## src/rtl/ssd_pkg.sv

```systemverilog
// Shared seven-segment constants for the scan decoder and the stopwatch encoder.
// Segment patterns are active-low {a,b,c,d,e,f,g,dp} with dp off.
package ssd_pkg;

    localparam logic [7:0] SEG_0     = 8'h03;
    localparam logic [7:0] SEG_1     = 8'h9F;
    localparam logic [7:0] SEG_2     = 8'h25;
    localparam logic [7:0] SEG_3     = 8'h0D;
    localparam logic [7:0] SEG_4     = 8'h99;
    localparam logic [7:0] SEG_5     = 8'h49;
    localparam logic [7:0] SEG_6     = 8'h41;
    localparam logic [7:0] SEG_7     = 8'h1F;
    localparam logic [7:0] SEG_8     = 8'h01;
    localparam logic [7:0] SEG_9     = 8'h09;
    localparam logic [7:0] SEG_BLANK = 8'hFF;

    localparam logic [3:0] CODE_BLANK   = 4'hC;
    localparam logic [3:0] CODE_INVALID = 4'hF;

    localparam logic [3:0] DIG_SEL0 = 4'b1110;
    localparam logic [3:0] DIG_SEL1 = 4'b1101;
    localparam logic [3:0] DIG_SEL2 = 4'b1011;
    localparam logic [3:0] DIG_SEL3 = 4'b0111;

    typedef enum logic {
        ST_SETTLING = 1'b0,
        ST_HELD     = 1'b1
    } dwell_state_t;

    typedef struct packed {
        logic       valid;
        logic [1:0] idx;
    } dig_sel_t;

    // Only a single low anode is a real digit; idle and multi-low patterns are not.
    function automatic dig_sel_t dig_select(input logic [3:0] dig);
        dig_sel_t sel;
        sel.valid = 1'b1;
        sel.idx   = 2'd0;
        case (dig)
            DIG_SEL0: sel.idx = 2'd0;
            DIG_SEL1: sel.idx = 2'd1;
            DIG_SEL2: sel.idx = 2'd2;
            DIG_SEL3: sel.idx = 2'd3;
            default:  sel.valid = 1'b0;
        endcase
        return sel;
    endfunction

endpackage

```

## src/rtl/ssd_seg_to_bcd.sv

```systemverilog
// Combinational seven-segment pattern to digit code decoder.
// Unknown patterns decode to CODE_INVALID, an all-dark digit to CODE_BLANK.
module ssd_seg_to_bcd
    import ssd_pkg::*;
(
    input  logic [7:0] seg_i,
    output logic [3:0] code_o
);

    always_comb begin
        code_o = CODE_INVALID;
        case (seg_i)
            SEG_0:     code_o = 4'd0;
            SEG_1:     code_o = 4'd1;
            SEG_2:     code_o = 4'd2;
            SEG_3:     code_o = 4'd3;
            SEG_4:     code_o = 4'd4;
            SEG_5:     code_o = 4'd5;
            SEG_6:     code_o = 4'd6;
            SEG_7:     code_o = 4'd7;
            SEG_8:     code_o = 4'd8;
            SEG_9:     code_o = 4'd9;
            SEG_BLANK: code_o = CODE_BLANK;
            default:   code_o = CODE_INVALID;
        endcase
    end

endmodule

```

## src/rtl/ssd_scan_decoder.sv

```systemverilog
// Rebuilds four BCD digits from a scanned DIGIT/DISPLAY pair, with ghost filtering and link-loss detection.
// Optional macro SSD_SCAN_DP_DECODE_EN: ignore dp during decode and publish per-digit dp_flags.
module ssd_scan_decoder
    import ssd_pkg::*;
#(
    parameter int STABLE_CYCLES = 16,
    parameter int FRAME_TIMEOUT = 4194304
) (
    input  logic        clk,
    input  logic        reset,
    input  logic [3:0]  DIGIT,
    input  logic [7:0]  DISPLAY,
    output logic [15:0] value,
    output logic        frame_valid,
    output logic        seg_error,
    output logic        link_lost
`ifdef SSD_SCAN_DP_DECODE_EN
    ,
    output logic [3:0]  dp_flags
`endif
);

    localparam logic [7:0]  CNT_SAT = 8'(STABLE_CYCLES);
    localparam logic [7:0]  CNT_CAP = 8'(STABLE_CYCLES - 1);
    localparam logic [22:0] TO_LAST = 23'(FRAME_TIMEOUT - 1);

    logic [3:0]       dig_q, dig_prev_q;
    logic [7:0]       seg_q, seg_prev_q;
    logic             changed;
    logic [7:0]       cnt_q, cnt_d;
    dwell_state_t     state_q, state_d;
    logic             capture;
    dig_sel_t         sel;
    logic [7:0]       seg_dec;
    logic [3:0]       code;
    logic [3:0]       seen_q, seen_d;
    logic [3:0][3:0]  shadow_q, shadow_d;
    logic             publish;
    logic             frame_err;
    logic [22:0]      to_q;
    logic [15:0]      value_q;
    logic             frame_valid_q;
    logic             seg_error_q;
    logic             link_lost_q;

    // Sample stage resets to the idle pattern so the first real digit reads as a change.
    always_ff @(posedge clk) begin
        if (reset) begin
            dig_q      <= 4'hF;
            seg_q      <= 8'hFF;
            dig_prev_q <= 4'hF;
            seg_prev_q <= 8'hFF;
        end else begin
            dig_q      <= DIGIT;
            seg_q      <= DISPLAY;
            dig_prev_q <= dig_q;
            seg_prev_q <= seg_q;
        end
    end

    assign changed = ({dig_q, seg_q} != {dig_prev_q, seg_prev_q});
    assign sel     = dig_select(dig_q);

    always_comb begin
        cnt_d = cnt_q;
        if (changed) begin
            cnt_d = 8'd0;
        end else if (cnt_q < CNT_SAT) begin
            cnt_d = cnt_q + 8'd1;
        end
    end

    always_comb begin
        state_d = state_q;
        capture = 1'b0;
        case (state_q)
            ST_SETTLING: begin
                if (!changed && (cnt_d == CNT_CAP)) begin
                    state_d = ST_HELD;
                    capture = sel.valid;
                end
            end
            ST_HELD: begin
                if (changed) begin
                    state_d = ST_SETTLING;
                end
            end
            default: state_d = ST_SETTLING;
        endcase
    end

`ifdef SSD_SCAN_DP_DECODE_EN
    assign seg_dec = {seg_q[7:1], 1'b1};
`else
    assign seg_dec = seg_q;
`endif

    ssd_seg_to_bcd u_seg_to_bcd (
        .seg_i  (seg_dec),
        .code_o (code)
    );

    assign publish = (seen_q == 4'hF);

    always_comb begin
        seen_d    = publish ? 4'h0 : seen_q;
        shadow_d  = shadow_q;
        frame_err = 1'b0;
        if (capture) begin
            seen_d[sel.idx]   = 1'b1;
            shadow_d[sel.idx] = code;
        end
        for (int i = 0; i < 4; i++) begin
            if (shadow_q[i] == CODE_INVALID) begin
                frame_err = 1'b1;
            end
        end
    end

    always_ff @(posedge clk) begin
        if (reset) begin
            cnt_q    <= 8'd0;
            state_q  <= ST_SETTLING;
            seen_q   <= 4'h0;
            shadow_q <= '0;
        end else begin
            cnt_q    <= cnt_d;
            state_q  <= state_d;
            seen_q   <= seen_d;
            shadow_q <= shadow_d;
        end
    end

    // A publish on the timeout cycle wins: the counter clears and link_lost stays low.
    always_ff @(posedge clk) begin
        if (reset) begin
            value_q       <= 16'h0000;
            frame_valid_q <= 1'b0;
            seg_error_q   <= 1'b0;
            link_lost_q   <= 1'b0;
            to_q          <= 23'd0;
        end else begin
            frame_valid_q <= publish;
            if (publish) begin
                value_q     <= shadow_q;
                seg_error_q <= frame_err;
                link_lost_q <= 1'b0;
                to_q        <= 23'd0;
            end else if (to_q == TO_LAST) begin
                link_lost_q <= 1'b1;
            end else begin
                to_q <= to_q + 23'd1;
            end
        end
    end

`ifdef SSD_SCAN_DP_DECODE_EN
    logic [3:0] dp_shadow_q;
    logic [3:0] dp_flags_q;

    always_ff @(posedge clk) begin
        if (reset) begin
            dp_shadow_q <= 4'h0;
            dp_flags_q  <= 4'h0;
        end else begin
            if (capture) begin
                dp_shadow_q[sel.idx] <= ~seg_q[0];
            end
            if (publish) begin
                dp_flags_q <= dp_shadow_q;
            end
        end
    end

    assign dp_flags = dp_flags_q;
`endif

    assign value       = value_q;
    assign frame_valid = frame_valid_q;
    assign seg_error   = seg_error_q;
    assign link_lost   = link_lost_q;

endmodule

```

## config.mk

```make
export PLATFORM = ihp-sg13g2
export DESIGN_NAME = ssd_scan_decoder
export DESIGN_NICKNAME = d
export VERILOG_FILES = /design/src/rtl/ssd_pkg.sv /design/src/rtl/ssd_seg_to_bcd.sv /design/src/rtl/ssd_scan_decoder.sv
export SDC_FILE = /design/constraint.sdc
export NUM_CORES = 1
export LEC_CHECK = 0
export BUFFER_PORTS_ARGS = -buffer_cell sg13g2_buf_2
export CORE_ASPECT_RATIO = 0.9
export CORE_MARGIN = 25
export CORE_UTILIZATION = 50
export CTS_CLUSTER_DIAMETER = 150
export DETAILED_ROUTE_END_ITERATION = 16
export PLACE_DENSITY = 0.69
export SETUP_SLACK_MARGIN = 0.3
export SYNTH_ARGS = -nofsm -noshare
export SYNTH_HDL_FRONTEND = slang
export SYNTH_SLANG_ARGS = --single-unit
```

## constraint.sdc

```tcl
create_clock -name clk -period 1.7 [get_ports clk]
set_clock_uncertainty 0.05 [all_clocks]
set_input_delay 0.085 -clock clk [delete_from_list [all_inputs] [get_ports clk]]
set_output_delay 0.085 -clock clk [all_outputs]
set_load 0.02 [all_outputs]
```

# == Word-level counts from Yosys, hierarchy flattened ==
# Index checks and enable logic that the tools add are counted.
# word_totals
latch_bits,0
romBits,0
n_memories,0
regBits,95
ramBits,0
output_inout_bits,19
elab_cells,72
inputBits,14
# op_classes
eq_ne,23
multipliers,0
add_sub_neg,2
n_shift,0
n_mux,21
div_mod_pow,0
bitwise_logic,2
n_lt_le_gt_ge,3
reduce_logical,5
# op_table
op,n
$pmux 4 s11,1
$eq 4x4->1 const B,8
$eq 8x4->1 const B,3
$eq 8x8->1 const B,3
$add 23x1->23 const B,1
$eq 23x22->1 const B,1
$bwmux 16,1
$eq 8x7->1 const B,2
$mux 8,2
$mux 4,3
$ne 12x12->1,1
$mux 1,10
$add 8x1->8 const B,1
$demux 4 s2,1
$eq 8x1->1 const B,1
$eq 8x2->1 const B,1
$eq 8x5->1 const B,1
$eq 8x6->1 const B,1
$lt 8x5->1 const B,1
$pmux 2 s3,1
$eq 4x3->1 const B,1
$or 4x4->4,1
$reduce_or 4->1,1
$lt 2x3->1 const B,1
7 further kinds,8

# == Logic depth before layout (Yosys ltp) ==
# Gate-level depths: netlist of the first run.
# depth
word_depth,8
ltp_mapped,8
depth_no_buf,6

# == Cells and area by module ==
# From an unflattened synthesis of the first run, not the netlist that was laid out.
# hier_totals
hier_cells,454
area_unflattened_um2,8159.3
# by_module_without_submodules
mod,cells_per_inst,area_per_inst_um2,seq_area_each_um2,n_inst
ssd_scan_decoder,412,7760.2,4653.9,1
ssd_seg_to_bcd,42,399.1,0.0,1

# == Least setup slack after synthesis of the first run ==
# OpenSTA, ideal clock, no wires.
# synth_timing
path_type,register to register
from,register cnt_q[5]
to,register shadow_q[15] in the netlist's numbering
path_slack_ns,0.315
n_path_buf,1
required_time_ns,1.527
path_stages_with_launch,7
setup_ns,0.123
t_arrival_ns,1.212
period_less_slack_ns,1.385
path_cell_list,dfrbpq_1 -> nor4_2 -> nand4_1 -> or2_1 -> buf_4 -> nor4_2 -> mux2_2
# synth_via
elab_chain_cells,7
word_cells_on_any_way,8
cone_classes,add/sub (1); order compare (1); eq/ne (1); mux (4); reduce/logical (1)
# synth_rtl
element,line_no,text
start: declaration,ssd_scan_decoder.sv:30,"logic [7:0] cnt_q, cnt_d;"
start signal: assignment,ssd_scan_decoder.sv:127,cnt_q <= cnt_d;
$add 8x1->8 / $lt 8x5->1 (equally long branches),"ssd_scan_decoder.sv:69, ssd_scan_decoder.sv:68",
$mux 8 (*),ssd_scan_decoder.sv:68,end else if (cnt_q < CNT_SAT) begin
$mux 8 (*),ssd_scan_decoder.sv:66,if (changed) begin
$eq 8x4->1 (*),ssd_scan_decoder.sv:78,if (!changed && (cnt_d == CNT_CAP)) begin
$logic_and 1x1->1 (*),ssd_scan_decoder.sv:78,
$mux 1 (*),ssd_scan_decoder.sv:78,
$mux 1 (*),ssd_scan_decoder.sv:76,case (state_q)
end signal: assignment,ssd_scan_decoder.sv:130,shadow_q <= shadow_d;
end: declaration,ssd_scan_decoder.sv:37,"logic [3:0][3:0] shadow_q, shadow_d;"
# Every way passes the cells marked *; elsewhere a longest branch is shown, timed or not.
# A chain may end at the register's enable or synchronous reset.

# == Worst setup path after layout of the first run ==
# layout_timing
from,register to_q[10]
to,register to_q[20]
# layout_via
elab_chain_cells,1
word_cells_on_any_way,2
cone_classes,add/sub (1); eq/ne (1)
# layout_rtl
element,line_no,text
start: declaration,ssd_scan_decoder.sv:40,logic [22:0] to_q;
start signal: assignment,ssd_scan_decoder.sv:152,to_q <= to_q + 23'd1;
$add 23x1->23 / $eq 23x22->1 (equally long branches),"ssd_scan_decoder.sv:152, ssd_scan_decoder.sv:149",
# Parallel ways exist; a longest one is shown, timed or not.

==> results of run 1 <==
routing by layer:
layer   GRT usage  part of all wire  vias up
Metal1          -                 -     1860
Metal2      0.137              0.55     1480
Metal3     0.0917              0.44       41
Metal4          0             0.013        0
Metal5          0                 0        -
worst paths after layout:
path | cells past startpoint | startpoint | slack (ps) | end
max | 6 | to_q[10]$_SDFFE_PP0N_ | 360 | to_q[20]$_SDFFE_PP0N_
min | 3 | DISPLAY[6] | 230 | seg_dec[6]$_SDFF_PP1_
max reg2reg | 6 | to_q[10]$_SDFFE_PP0N_ | 360 | to_q[20]$_SDFFE_PP0N_
min reg2reg | 2 | cnt_q[7]$_SDFF_PP0_ | 230 | cnt_q[7]$_SDFF_PP0_
worst min-delay path: stages:
cell and delay (ps):
dlygate4sd3_1 340, buf_2 70, or2_1 60
flip-flops by register name, summed over array words and instances, names as in the netlist:
register	cells
seg_dec	8
seen_q	4
seg_prev_q	8
dig_prev_q	4
shadow_q	16
state_q	1
seg_error	1
value	16
cnt_q	8
dig_q	4
to_q	23
link_lost	1
frame_valid	1
cell usage after synthesis, types with 7 or more instances:
master / n
nor2_1: 41
nand2_1: 59
nor2b_1: 9
xnor2_1: 8
a21oi_1: 39
buf_1: 17
nand3_1: 12
nor3_1: 14
nand4_1: 12
and2_1: 10
nand2b_1: 12
o21ai_1: 15
or2_1: 26
inv_1: 7
xor2_1: 25
and3_1: 7
dfrbpq_1: 95
logic make-up (layout without fill, tap and decap cells):
group                  count (synthesis)  count (layout)
multiplexers                           6               6
AO/OA/AOI/OAI                         58              58
buffers and inverters                 30             129
AND/OR/NAND/NOR                      221             221
flip-flops                            95              95
other                                  1              95
XOR/XNOR                              33              33
timing repair:
item | 4_1_cts | 5_1_grt
setup buffers | 9 | 19
pin swaps | 7 | 18
resized for setup | 8 | 27
hold buffers | 13 | 0
endpoints found under the setup margin | 31 | 28
hold endpoints to repair | 15 | 0
power groups by stage:
stage               combinational (mW)  sequential, mW  clock (mW)
floorplan                        0.107            3.04           0
global placement                 0.135            3.05           0
detailed placement               0.137            3.05           0
CTS                              0.158            3.02        1.29
global route                     0.202            3.02        1.38
finish                           0.179            3.02        1.25
final cells by class:
type	instances	share of cell area
clock buffers	17	0.0391
clock inverters	1	0.000543
inverters	7	0.00380
multi-input cells	318	0.321
flip-flops and latches	95	0.466
tie cells	95	0.0688
repair buffers	104	0.101
==> flow_metrics.py, run 1 <==
metrics = {
    "power_and_ir_drop": {
        "p_int_mw": 3.80,
        "switching_share": 0.147,
        "power_frac_comb": 0.040,
        "p_switching_mw": 0.653,
        "vdd_ir_drop_max_uv": 5610,
        "p_total_mw": 4.45,
        "powerDensity_nw_per_um2": 444,
        "leakagePower_nw": 397,
        "seqPwrFrac": 0.679,
        "clkPwrFrac": 0.281,
    },
    "finish": {
        "diodes": 0,
        "drive_above_1_share": 0.149,
        "layout_commonest_cell": "tiehi",
        "layout_common_cells": "95 x tiehi, 88 x dfrbpq_1, 59 x nand2_1",
        "area_growth_pct": 24.9,
        "final_area_um2": 10000,
        "n_fill_cell": 782,
        "regArea_um2": 4670,
        "finalCoreUtilization": 0.643,
        "nNetsFinal": 652,
        "multi_input_area_um2": 3220,
        "layout.cells.non_filler": 637,
    },
    "sta": {
        "setup_ws_ps": 358,
        "final.period_utilization": 0.789,
        "fin_tns_setup_ps": 0,
        "drv_slew": 0,
        "fmax_mhz": 745,
        "min_period_ps": 1340,
        "rsz0062_at_grt": "true",
        "setup_violations": 0,
        "relSlewSlack": 0.884,
        "fanout_violations": 1,
        "worst_pin_slew_ps": 290,
        "final-hold-violation-count": 0,
        "whs_ps": 225,
    },
    "worst_hold_path": {
        "hold_path_class": "input pin to register",
    },
    "critical_path": {
        "cp_max_fo": 5,
        "cp_top_family": "simple AND/OR/NAND/NOR gates",
        "arrival_ps": 1500,
        "cp-end-kind": "register",
        "critPathMaxStageDelay_ps": 290,
        "setup.worst_path.class": "register to register",
        "worst_path_max_delay_cell": "nor3_1",
        "cp.required_ps": 1860,
        "worstSetupStartpointType": "register",
        "crit_chain": "and3_1 -> nand3_1 -> nor3_1 -> nand2_1 -> xor2_1 -> a21oi_1",
        "crit_buf_inv": 0,
    },
    "floorplan": {
        "die_w_um": 184,
        "die_area_um2": 31200,
        "nWellTaps": 0,
        "die_y_um": 170,
        "rows": 31,
        "pin_count": 33,
        "core-area_um2": 15600,
        "start_util": 0.515,
    },
    "routing": {
        "firstDrtPassIters": 5,
        "wl_metal3_um": 5530,
        "drt-metal2-wl_um": 6860,
        "route.metal4.wl_um": 166,
        "drt-initial-drc-count": 156,
        "drc": 0,
        "drtAntennaViolNets": 0,
        "wl_per_cell_um": 19.7,
        "routed_via_density": 5.31,
        "wirelength_um": 12600,
        "vias": 3381,
    },
    "placement": {
        "dp.cells": 578,
        "place_hpwl_um": 9120,
        "portBuffers": 32,
        "gp_congestion": 0.500,
        "dpl-instance-area_um2": 9020,
        "dp_slack_ps": 109,
    },
    "logic_synthesis": {
        "ys.flop_type": "dfrbpq_1",
        "synth.top_cell.area_share": 0.580,
        "postSynthCellCount": 444,
        "synth_area_leader_cell": "dfrbpq_1",
        "synth_area_per_cell_um2": 18.1,
        "synth.distinct_cells": 30,
        "synth_xor_area_frac": 0.0597,
        "synth-warning-count": 1,
        "synth_comb_area_leader": "simple AND/OR/NAND/NOR gates",
        "ys_seq_area_frac": 0.580,
        "synthSimpleGateAreaFrac": 0.247,
        "synthMuxAreaShare": 0.0138,
        "ys_top_cells_by_area": "dfrbpq_1 58%, nand2_1 5.3%, xor2_1 4.5%",
        "syn-cell-area_um2": 8020,
        "synth_compound_area_frac": 0.0678,
        "ys_ff_latch": 95,
    },
    "clocking": {
        "cts_htree_levels": 4,
        "cts.sinks": 95,
        "cts_buffers": 17,
        "cts_tree": "done",
        "root_buffer": "buf_4",
        "clkTransAtPathRegs_ps": 40,
        "worstSkewPairLatency_ps": 330,
        "clk_path_buf_depth": 2,
    },
    "global_route": {
        "grt_pass1_vias": 3446,
        "grt_remaining_overflow": 0,
        "grt_usage": 0.0558,
        "grt_max_degree": 17,
        "grt_pass1_wl_um": 20300,
        "antenna_found_initial": 0,
    },
    "outcome": {
        "violations": "fanout limit",
        "outcome": "complete, but fails checks",
    },
    "job": {
        "maxCapViolCount": 0,
    },
}
(Power assumes the default switching activity.)
==> run 2: changes to the inputs <==
==> constraint.sdc (replaced) <==
create_clock -name clk -period 1.3 [get_ports clk]
set_clock_uncertainty 0.05 [all_clocks]
set_input_delay 0.065 -clock clk [delete_from_list [all_inputs] [get_ports clk]]
set_output_delay 0.065 -clock clk [all_outputs]
set_load 0.02 [all_outputs]
==> flow_metrics.py, run 2 (synthesis results as in run 1) <==
metrics = {
    "sta": {
        "whs_ps": 16.4,
        "final.period_utilization": 1.01,
        "fin_tns_setup_ps": -88.1,
        "fanout_violations": 1,
        "worst_pin_slew_ps": 193,
        "final-hold-violation-count": 0,
        "setup_ws_ps": -16.7,
        "drv_slew": 0,
        "rsz0062_at_grt": "true",
        "min_period_ps": 1320,
        "fmax_mhz": 759,
        "relSlewSlack": 0.923,
        "setup_violations": 9,
    },
    "outcome": {
        "violations": "fanout limit, setup timing",
        "outcome": "complete, but fails checks",
    },
    "global_route": {
        "antenna_found_initial": 0,
        "grt_usage": 0.0621,
        "grt_remaining_overflow": 0,
        "grt_pass1_wl_um": 22800,
        "grt_pass1_vias": 3785,
        "grt_max_degree": 17,
    },
    "critical_path": {
        "cp.required_ps": 1470,
        "cp-end-kind": "register",
        "worstSetupStartpointType": "register",
        "setup.worst_path.class": "register to register",
        "arrival_ps": 1490,
        "cp_max_fo": 7,
    },
    "floorplan": {
        "rows": 31,
        "core-area_um2": 15600,
        "die_y_um": 170,
        "die_area_um2": 31200,
        "nWellTaps": 0,
        "die_w_um": 184,
        "pin_count": 33,
        "start_util": 0.515,
    },
    "finish": {
        "diodes": 0,
        "largest_reg_flops": 23,
        "drive_above_1_share": 0.220,
        "area_growth_pct": 35.7,
        "layout_common_cells": "95 x tiehi, 86 x buf_1, 84 x dfrbpq_1",
        "layout_commonest_cell": "tiehi",
        "regMostFlops": "to_q",
        "nNetsFinal": 709,
        "n_fill_cell": 723,
        "layout.cells.non_filler": 708,
    },
    "placement": {
        "place_hpwl_um": 9500,
        "portBuffers": 32,
        "dp_slack_ps": -135,
        "gp_congestion": 0.496,
        "dp.cells": 617,
    },
    "routing": {
        "firstDrtPassIters": 4,
        "drt-initial-drc-count": 207,
        "wl_metal3_um": 5860,
        "drtAntennaViolNets": 0,
        "wirelength_um": 14000,
        "wl_per_cell_um": 19.7,
        "routed_via_density": 5.18,
        "drt-metal2-wl_um": 7820,
        "vias": 3664,
        "drc": 0,
        "route.metal4.wl_um": 299,
    },
    "clocking": {
        "root_buffer": "buf_4",
        "clk_path_buf_depth": 2,
        "worstSkewPairLatency_ps": 340,
        "cts_buffers": 17,
        "clkTransAtPathRegs_ps": 40,
        "cts.sinks": 95,
        "cts_htree_levels": 4,
        "cts_tree": "done",
    },
    "power_and_ir_drop": {
        "vdd_ir_drop_max_uv": 13500,
        "leakagePower_nw": 359,
        "p_total_mw": 6.03,
        "powerDensity_nw_per_um2": 553,
    },
    "job": {
        "maxCapViolCount": 0,
    },
    "worst_hold_path": {
        "hold_path_class": "input pin to register",
    },
}
-- run 2: cell types whose count changed in the layout (fill, tap and decap cells not counted), moves of 9 or more --
cell and change:
a21oi_2 +9, buf_8 +9, buf_1 +45, buf_2 +15
a21oi_1 -9
-- run 2: power by group --
| group | total (mW) | switching [mW] | internal, mW |
|---|---|---|---|
| clock network | 1.82 | 0.767 | 1.05 |
| logic | 0.264 | 0.145 | 0.119 |
| registers | 3.94 | 0.0139 | 3.93 |
| total | 6.03 | 0.926 | 5.10 |
-- run 2: what timing repair did --
action,4_1_cts,5_1_grt
setup buffers,31,14
hold endpoints to repair,17,0
cloned,0,0
hold buffers,14,0
pin swaps,40,25
setup endpoints to repair,67,67
resized for setup,54,32
-- run 2: layout make-up --
type / count / area [um^2] / area share
Tie cell: 95 / 689 / 0.0633
Clock inverter: 1 / 5.44 / 0.000500
Timing Repair Buffer: 161 / 1610 / 0.148
Inverter: 7 / 39.9 / 0.00367
Clock buffer: 31 / 494 / 0.0453
Sequential cell: 95 / 4670 / 0.429
Multi-Input combinational cell: 318 / 3370 / 0.310
-- run 2: metrics by stage --
stage / cell area [um^2] / utilization
4_1_cts: 10600 / 0.682
3_5_place_dp: 9430 / 0.606
3_3_place_gp: 9430 / 0.606
2_1_floorplan: 8800 / -
5_1_grt: 10900 / 0.699
6_report: 10900 / 0.699
-- run 2: worst paths after layout --
path	startpoint	to	slack (ps)	cells past startpoint
hold reg to reg	cnt_q[6]$_SDFF_PP0_	cnt_q[6]$_SDFF_PP0_	230	2
hold / removal	reset	shadow_q[3]$_SDFFE_PP0P_	20	5
setup reg to reg	dig_q[3]$_SDFF_PP1_	shadow_q[15]$_SDFFE_PP0P_	-20	7
setup / recovery	dig_q[3]$_SDFF_PP1_	shadow_q[15]$_SDFFE_PP0P_	-20	7
-- run 2: critical path, stage by stage (launching register included) --
cell,delay (ps)
dfrbpq_2,190
xor2_1,110
nor4_2,160
nand3_1,110
buf_4,110
nor4_2,160
buf_8,120
mux2_2,170
-- run 2: metal layers --
metal / part of all wire / up-vias / track usage
Metal5: 0 / - / 0
Metal4: 0.021 / 0 / 0.000435
Metal3: 0.42 / 71 / 0.0939
Metal2: 0.56 / 1597 / 0.162
Metal1: - / 1996 / -
==> run 3: changes to the inputs <==
--- a/config.mk
+++ b/config.mk
@@ -5,14 +5,16 @@
 export SDC_FILE = /design/constraint.sdc
 export NUM_CORES = 1
 export LEC_CHECK = 0
+export ABC_CLOCK_PERIOD_IN_PS = 1300
 export BUFFER_PORTS_ARGS = -buffer_cell sg13g2_buf_2
 export CORE_ASPECT_RATIO = 0.9
 export CORE_MARGIN = 25
 export CORE_UTILIZATION = 50
 export CTS_CLUSTER_DIAMETER = 150
 export DETAILED_ROUTE_END_ITERATION = 16
-export PLACE_DENSITY = 0.69
+export PLACE_DENSITY = 0.7
 export SETUP_SLACK_MARGIN = 0.3
 export SYNTH_ARGS = -nofsm -noshare
 export SYNTH_HDL_FRONTEND = slang
+export SYNTH_HIERARCHICAL = 1
 export SYNTH_SLANG_ARGS = --single-unit
==> flow_metrics.py, run 3 <==
metrics = {
    "finish": {
        "regMostFlops": "to_q",
        "drive_above_1_share": 0.216,
        "final_area_um2": 10900,
        "finalCoreUtilization": 0.697,
        "area_growth_pct": 34.0,
        "layout_commonest_cell": "tiehi",
        "largest_reg_flops": 23,
        "layout_common_cells": "95 x tiehi, 92 x buf_1, 73 x dfrbpq_1",
        "nNetsFinal": 715,
        "n_fill_cell": 721,
        "diodes": 0,
    },
    "sta": {
        "worst_pin_slew_ps": 202,
        "whs_ps": 12.8,
        "min_period_ps": 1320,
        "final.period_utilization": 1.01,
        "drv_slew": 0,
        "relSlewSlack": 0.919,
        "fmax_mhz": 759,
        "rsz0062_at_grt": "true",
        "fin_tns_setup_ps": -66.3,
        "fanout_violations": 1,
        "final-hold-violation-count": 0,
        "setup_violations": 9,
        "setup_ws_ps": -17.0,
    },
    "floorplan": {
        "die_w_um": 185,
        "die_y_um": 171,
        "start_util": 0.520,
        "nWellTaps": 0,
        "core-area_um2": 15700,
        "rows": 31,
        "pin_count": 33,
        "die_area_um2": 31600,
    },
    "critical_path": {
        "rr_worst_depth": 9,
        "cp-end-kind": "register",
        "worstSetupStartpointType": "register",
        "worst_r2r_endpoint": "shadow_q[14]$_SDFFE_PP0P_",
        "r2r-start": "seg_dec[7]$_SDFF_PP1_",
        "cp.required_ps": 1470,
        "arrival_ps": 1490,
        "setup.worst_path.class": "register to register",
        "cp_max_fo": 7,
        "rrSetupSlack_ps": -20,
    },
    "logic_synthesis": {
        "synth.distinct_cells": 33,
        "synth-warning-count": 4,
        "syn-cell-area_um2": 8160,
        "synth_area_per_cell_um2": 18.0,
        "ys_top_cells_by_area": "dfrbpq_1 57%, a21oi_1 4.9%, nand2_1 4.4%",
        "ys_seq_area_frac": 0.570,
        "synth_area_leader_cell": "dfrbpq_1",
        "ys.flop_type": "dfrbpq_1",
        "postSynthCellCount": 454,
        "ys_ff_latch": 95,
        "synth.top_cell.area_share": 0.570,
        "netlist_top_cells_count": "95 x dfrbpq_1, 49 x nand2_1, 44 x a21oi_1",
        "yosysMostFrequentCell": "dfrbpq_1",
    },
    "clocking": {
        "cts_htree_levels": 4,
        "cts_buffers": 17,
        "root_buffer": "buf_4",
        "worstSkewPairLatency_ps": 340,
        "clkTransAtPathRegs_ps": 40,
        "cts_tree": "done",
        "clk_path_buf_depth": 2,
        "cts.sinks": 95,
    },
    "routing": {
        "drt-initial-drc-count": 168,
        "firstDrtPassIters": 4,
        "drtAntennaViolNets": 0,
        "routed_via_density": 5.39,
        "wirelength_um": 14400,
        "vias": 3850,
        "drc": 0,
        "wl_per_cell_um": 20.2,
    },
    "global_route": {
        "grt_max_degree": 17,
        "grt_pass1_wl_um": 23400,
        "grt_remaining_overflow": 0,
        "antenna_found_initial": 0,
        "grt_pass1_vias": 3960,
        "grt_usage": 0.0640,
    },
    "worst_hold_path": {
        "hold_path_class": "input pin to register",
        "min_from": "reset",
        "min_path_cells": 3,
        "min_to": "seen_q[3]$_SDFF_PP0_",
    },
    "placement": {
        "place_hpwl_um": 10100,
        "gp_congestion": 0.496,
        "dpl-instance-area_um2": 9500,
        "portBuffers": 32,
    },
    "power_and_ir_drop": {
        "switching_share": 0.153,
        "seqPwrFrac": 0.655,
        "powerDensity_nw_per_um2": 551,
        "power_frac_comb": 0.047,
        "leakagePower_nw": 368,
        "p_total_mw": 6.03,
        "p_switching_mw": 0.920,
        "vdd_ir_drop_max_uv": 6240,
        "clkPwrFrac": 0.299,
        "p_int_mw": 5.11,
    },
    "outcome": {
        "outcome": "complete, but fails checks",
        "violations": "fanout limit, setup timing",
    },
    "job": {
        "maxCapViolCount": 0,
    },
}
## run 3: cell count changes after synthesis, sizes merged, moves of 7 or more
cell    change
xor2       -19
nand2b     -10
nor2       -14
and4        +7
o21ai      +10
nand2       -9
nor2b      +13
nand4      +19
## run 3: kinds of logic after synthesis
| group | share of synthesized area |
|---|---|
| and+or+nand+nor | 0.262 |
| DFF | 0.570 |
| AOI/OAI and AO/OA | 0.0812 |
| buffers and inverters | 0.0242 |
| xor gates and xnor gates | 0.0356 |
| muxes | 0.0254 |
| other | 0.000889 |
## run 3: cell type report
| type | count | area [um^2] | share of cell area |
|---|---|---|---|
| clock buffers | 31 | 494 | 0.0451 |
| tie cells | 95 | 689 | 0.0631 |
| flip-flops and latches | 95 | 4690 | 0.429 |
| repair buffers | 155 | 1520 | 0.139 |
| multi-input cells | 329 | 3490 | 0.319 |
| inverters | 8 | 43.5 | 0.00398 |
| clock inverters | 1 | 5.44 | 0.000498 |
## run 3: repair_timing
item / in CTS / in global routing
hold buffers: 13 / 0
gates resized for setup: 44 / 35
setup buffers: 37 / 12
endpoints found under the setup margin: 63 / 71
pin swaps: 44 / 46
hold endpoints to repair: 17 / 0
## run 3: worst max-delay path by stage
stage,depth (start not counted),slack (ps),start,to
finish,9,-20,seg_dec[7]$_SDFF_PP1_,shadow_q[14]$_SDFFE_PP0P_
global route,7,-140,seg_dec[7]$_SDFF_PP1_,shadow_q[5]$_SDFFE_PP0P_
floorplan,6,8,seg_dec[7]$_SDFF_PP1_,shadow_q[0]$_SDFFE_PP0P_
CTS,6,30,seg_dec[1]$_SDFF_PP1_,state_q$_SDFF_PP0_
global placement,8,-7,seg_dec[1]$_SDFF_PP1_,shadow_q[14]$_SDFFE_PP0P_
detailed placement,8,-20,seg_dec[1]$_SDFF_PP1_,shadow_q[14]$_SDFFE_PP0P_
## run 3: metrics by stage
step | cells | setup WS (ps)
global route | 714 | -136
global placement | 620 | -6.74
floorplan | 548 | 8.28
detailed placement | 620 | -20.7
finish | 714 | -17.0
CTS | 702 | 28.2
## run 3: power groups by stage
stage                     logic [mW]  clock network (mW)  registers (mW)
after global placement         0.201                   0            3.99
after global routing           0.312                1.97            3.95
final                          0.280                1.80            3.95
after CTS                      0.255                1.85            3.95
after detailed placement       0.204                   0            3.99
after floorplan                0.131                   0            3.99
## run 3: metal layers
layer	vias to the layer above	wire, um	track usage
Metal5	-	13	0
Metal1	2068	-	-
Metal4	2	513	0.00158
Metal2	1684	7760	0.162
Metal3	96	6130	0.100
## run 3: critical path, stage by stage (launching register included)
cell      delay (ps)
dfrbpq_2         190
buf_8             80
nor2_2           100
nand4_1          200
buf_1            120
a21oi_2           60
nor2_1            40
or2_1            110
nor2b_1          100
mux2_2           150
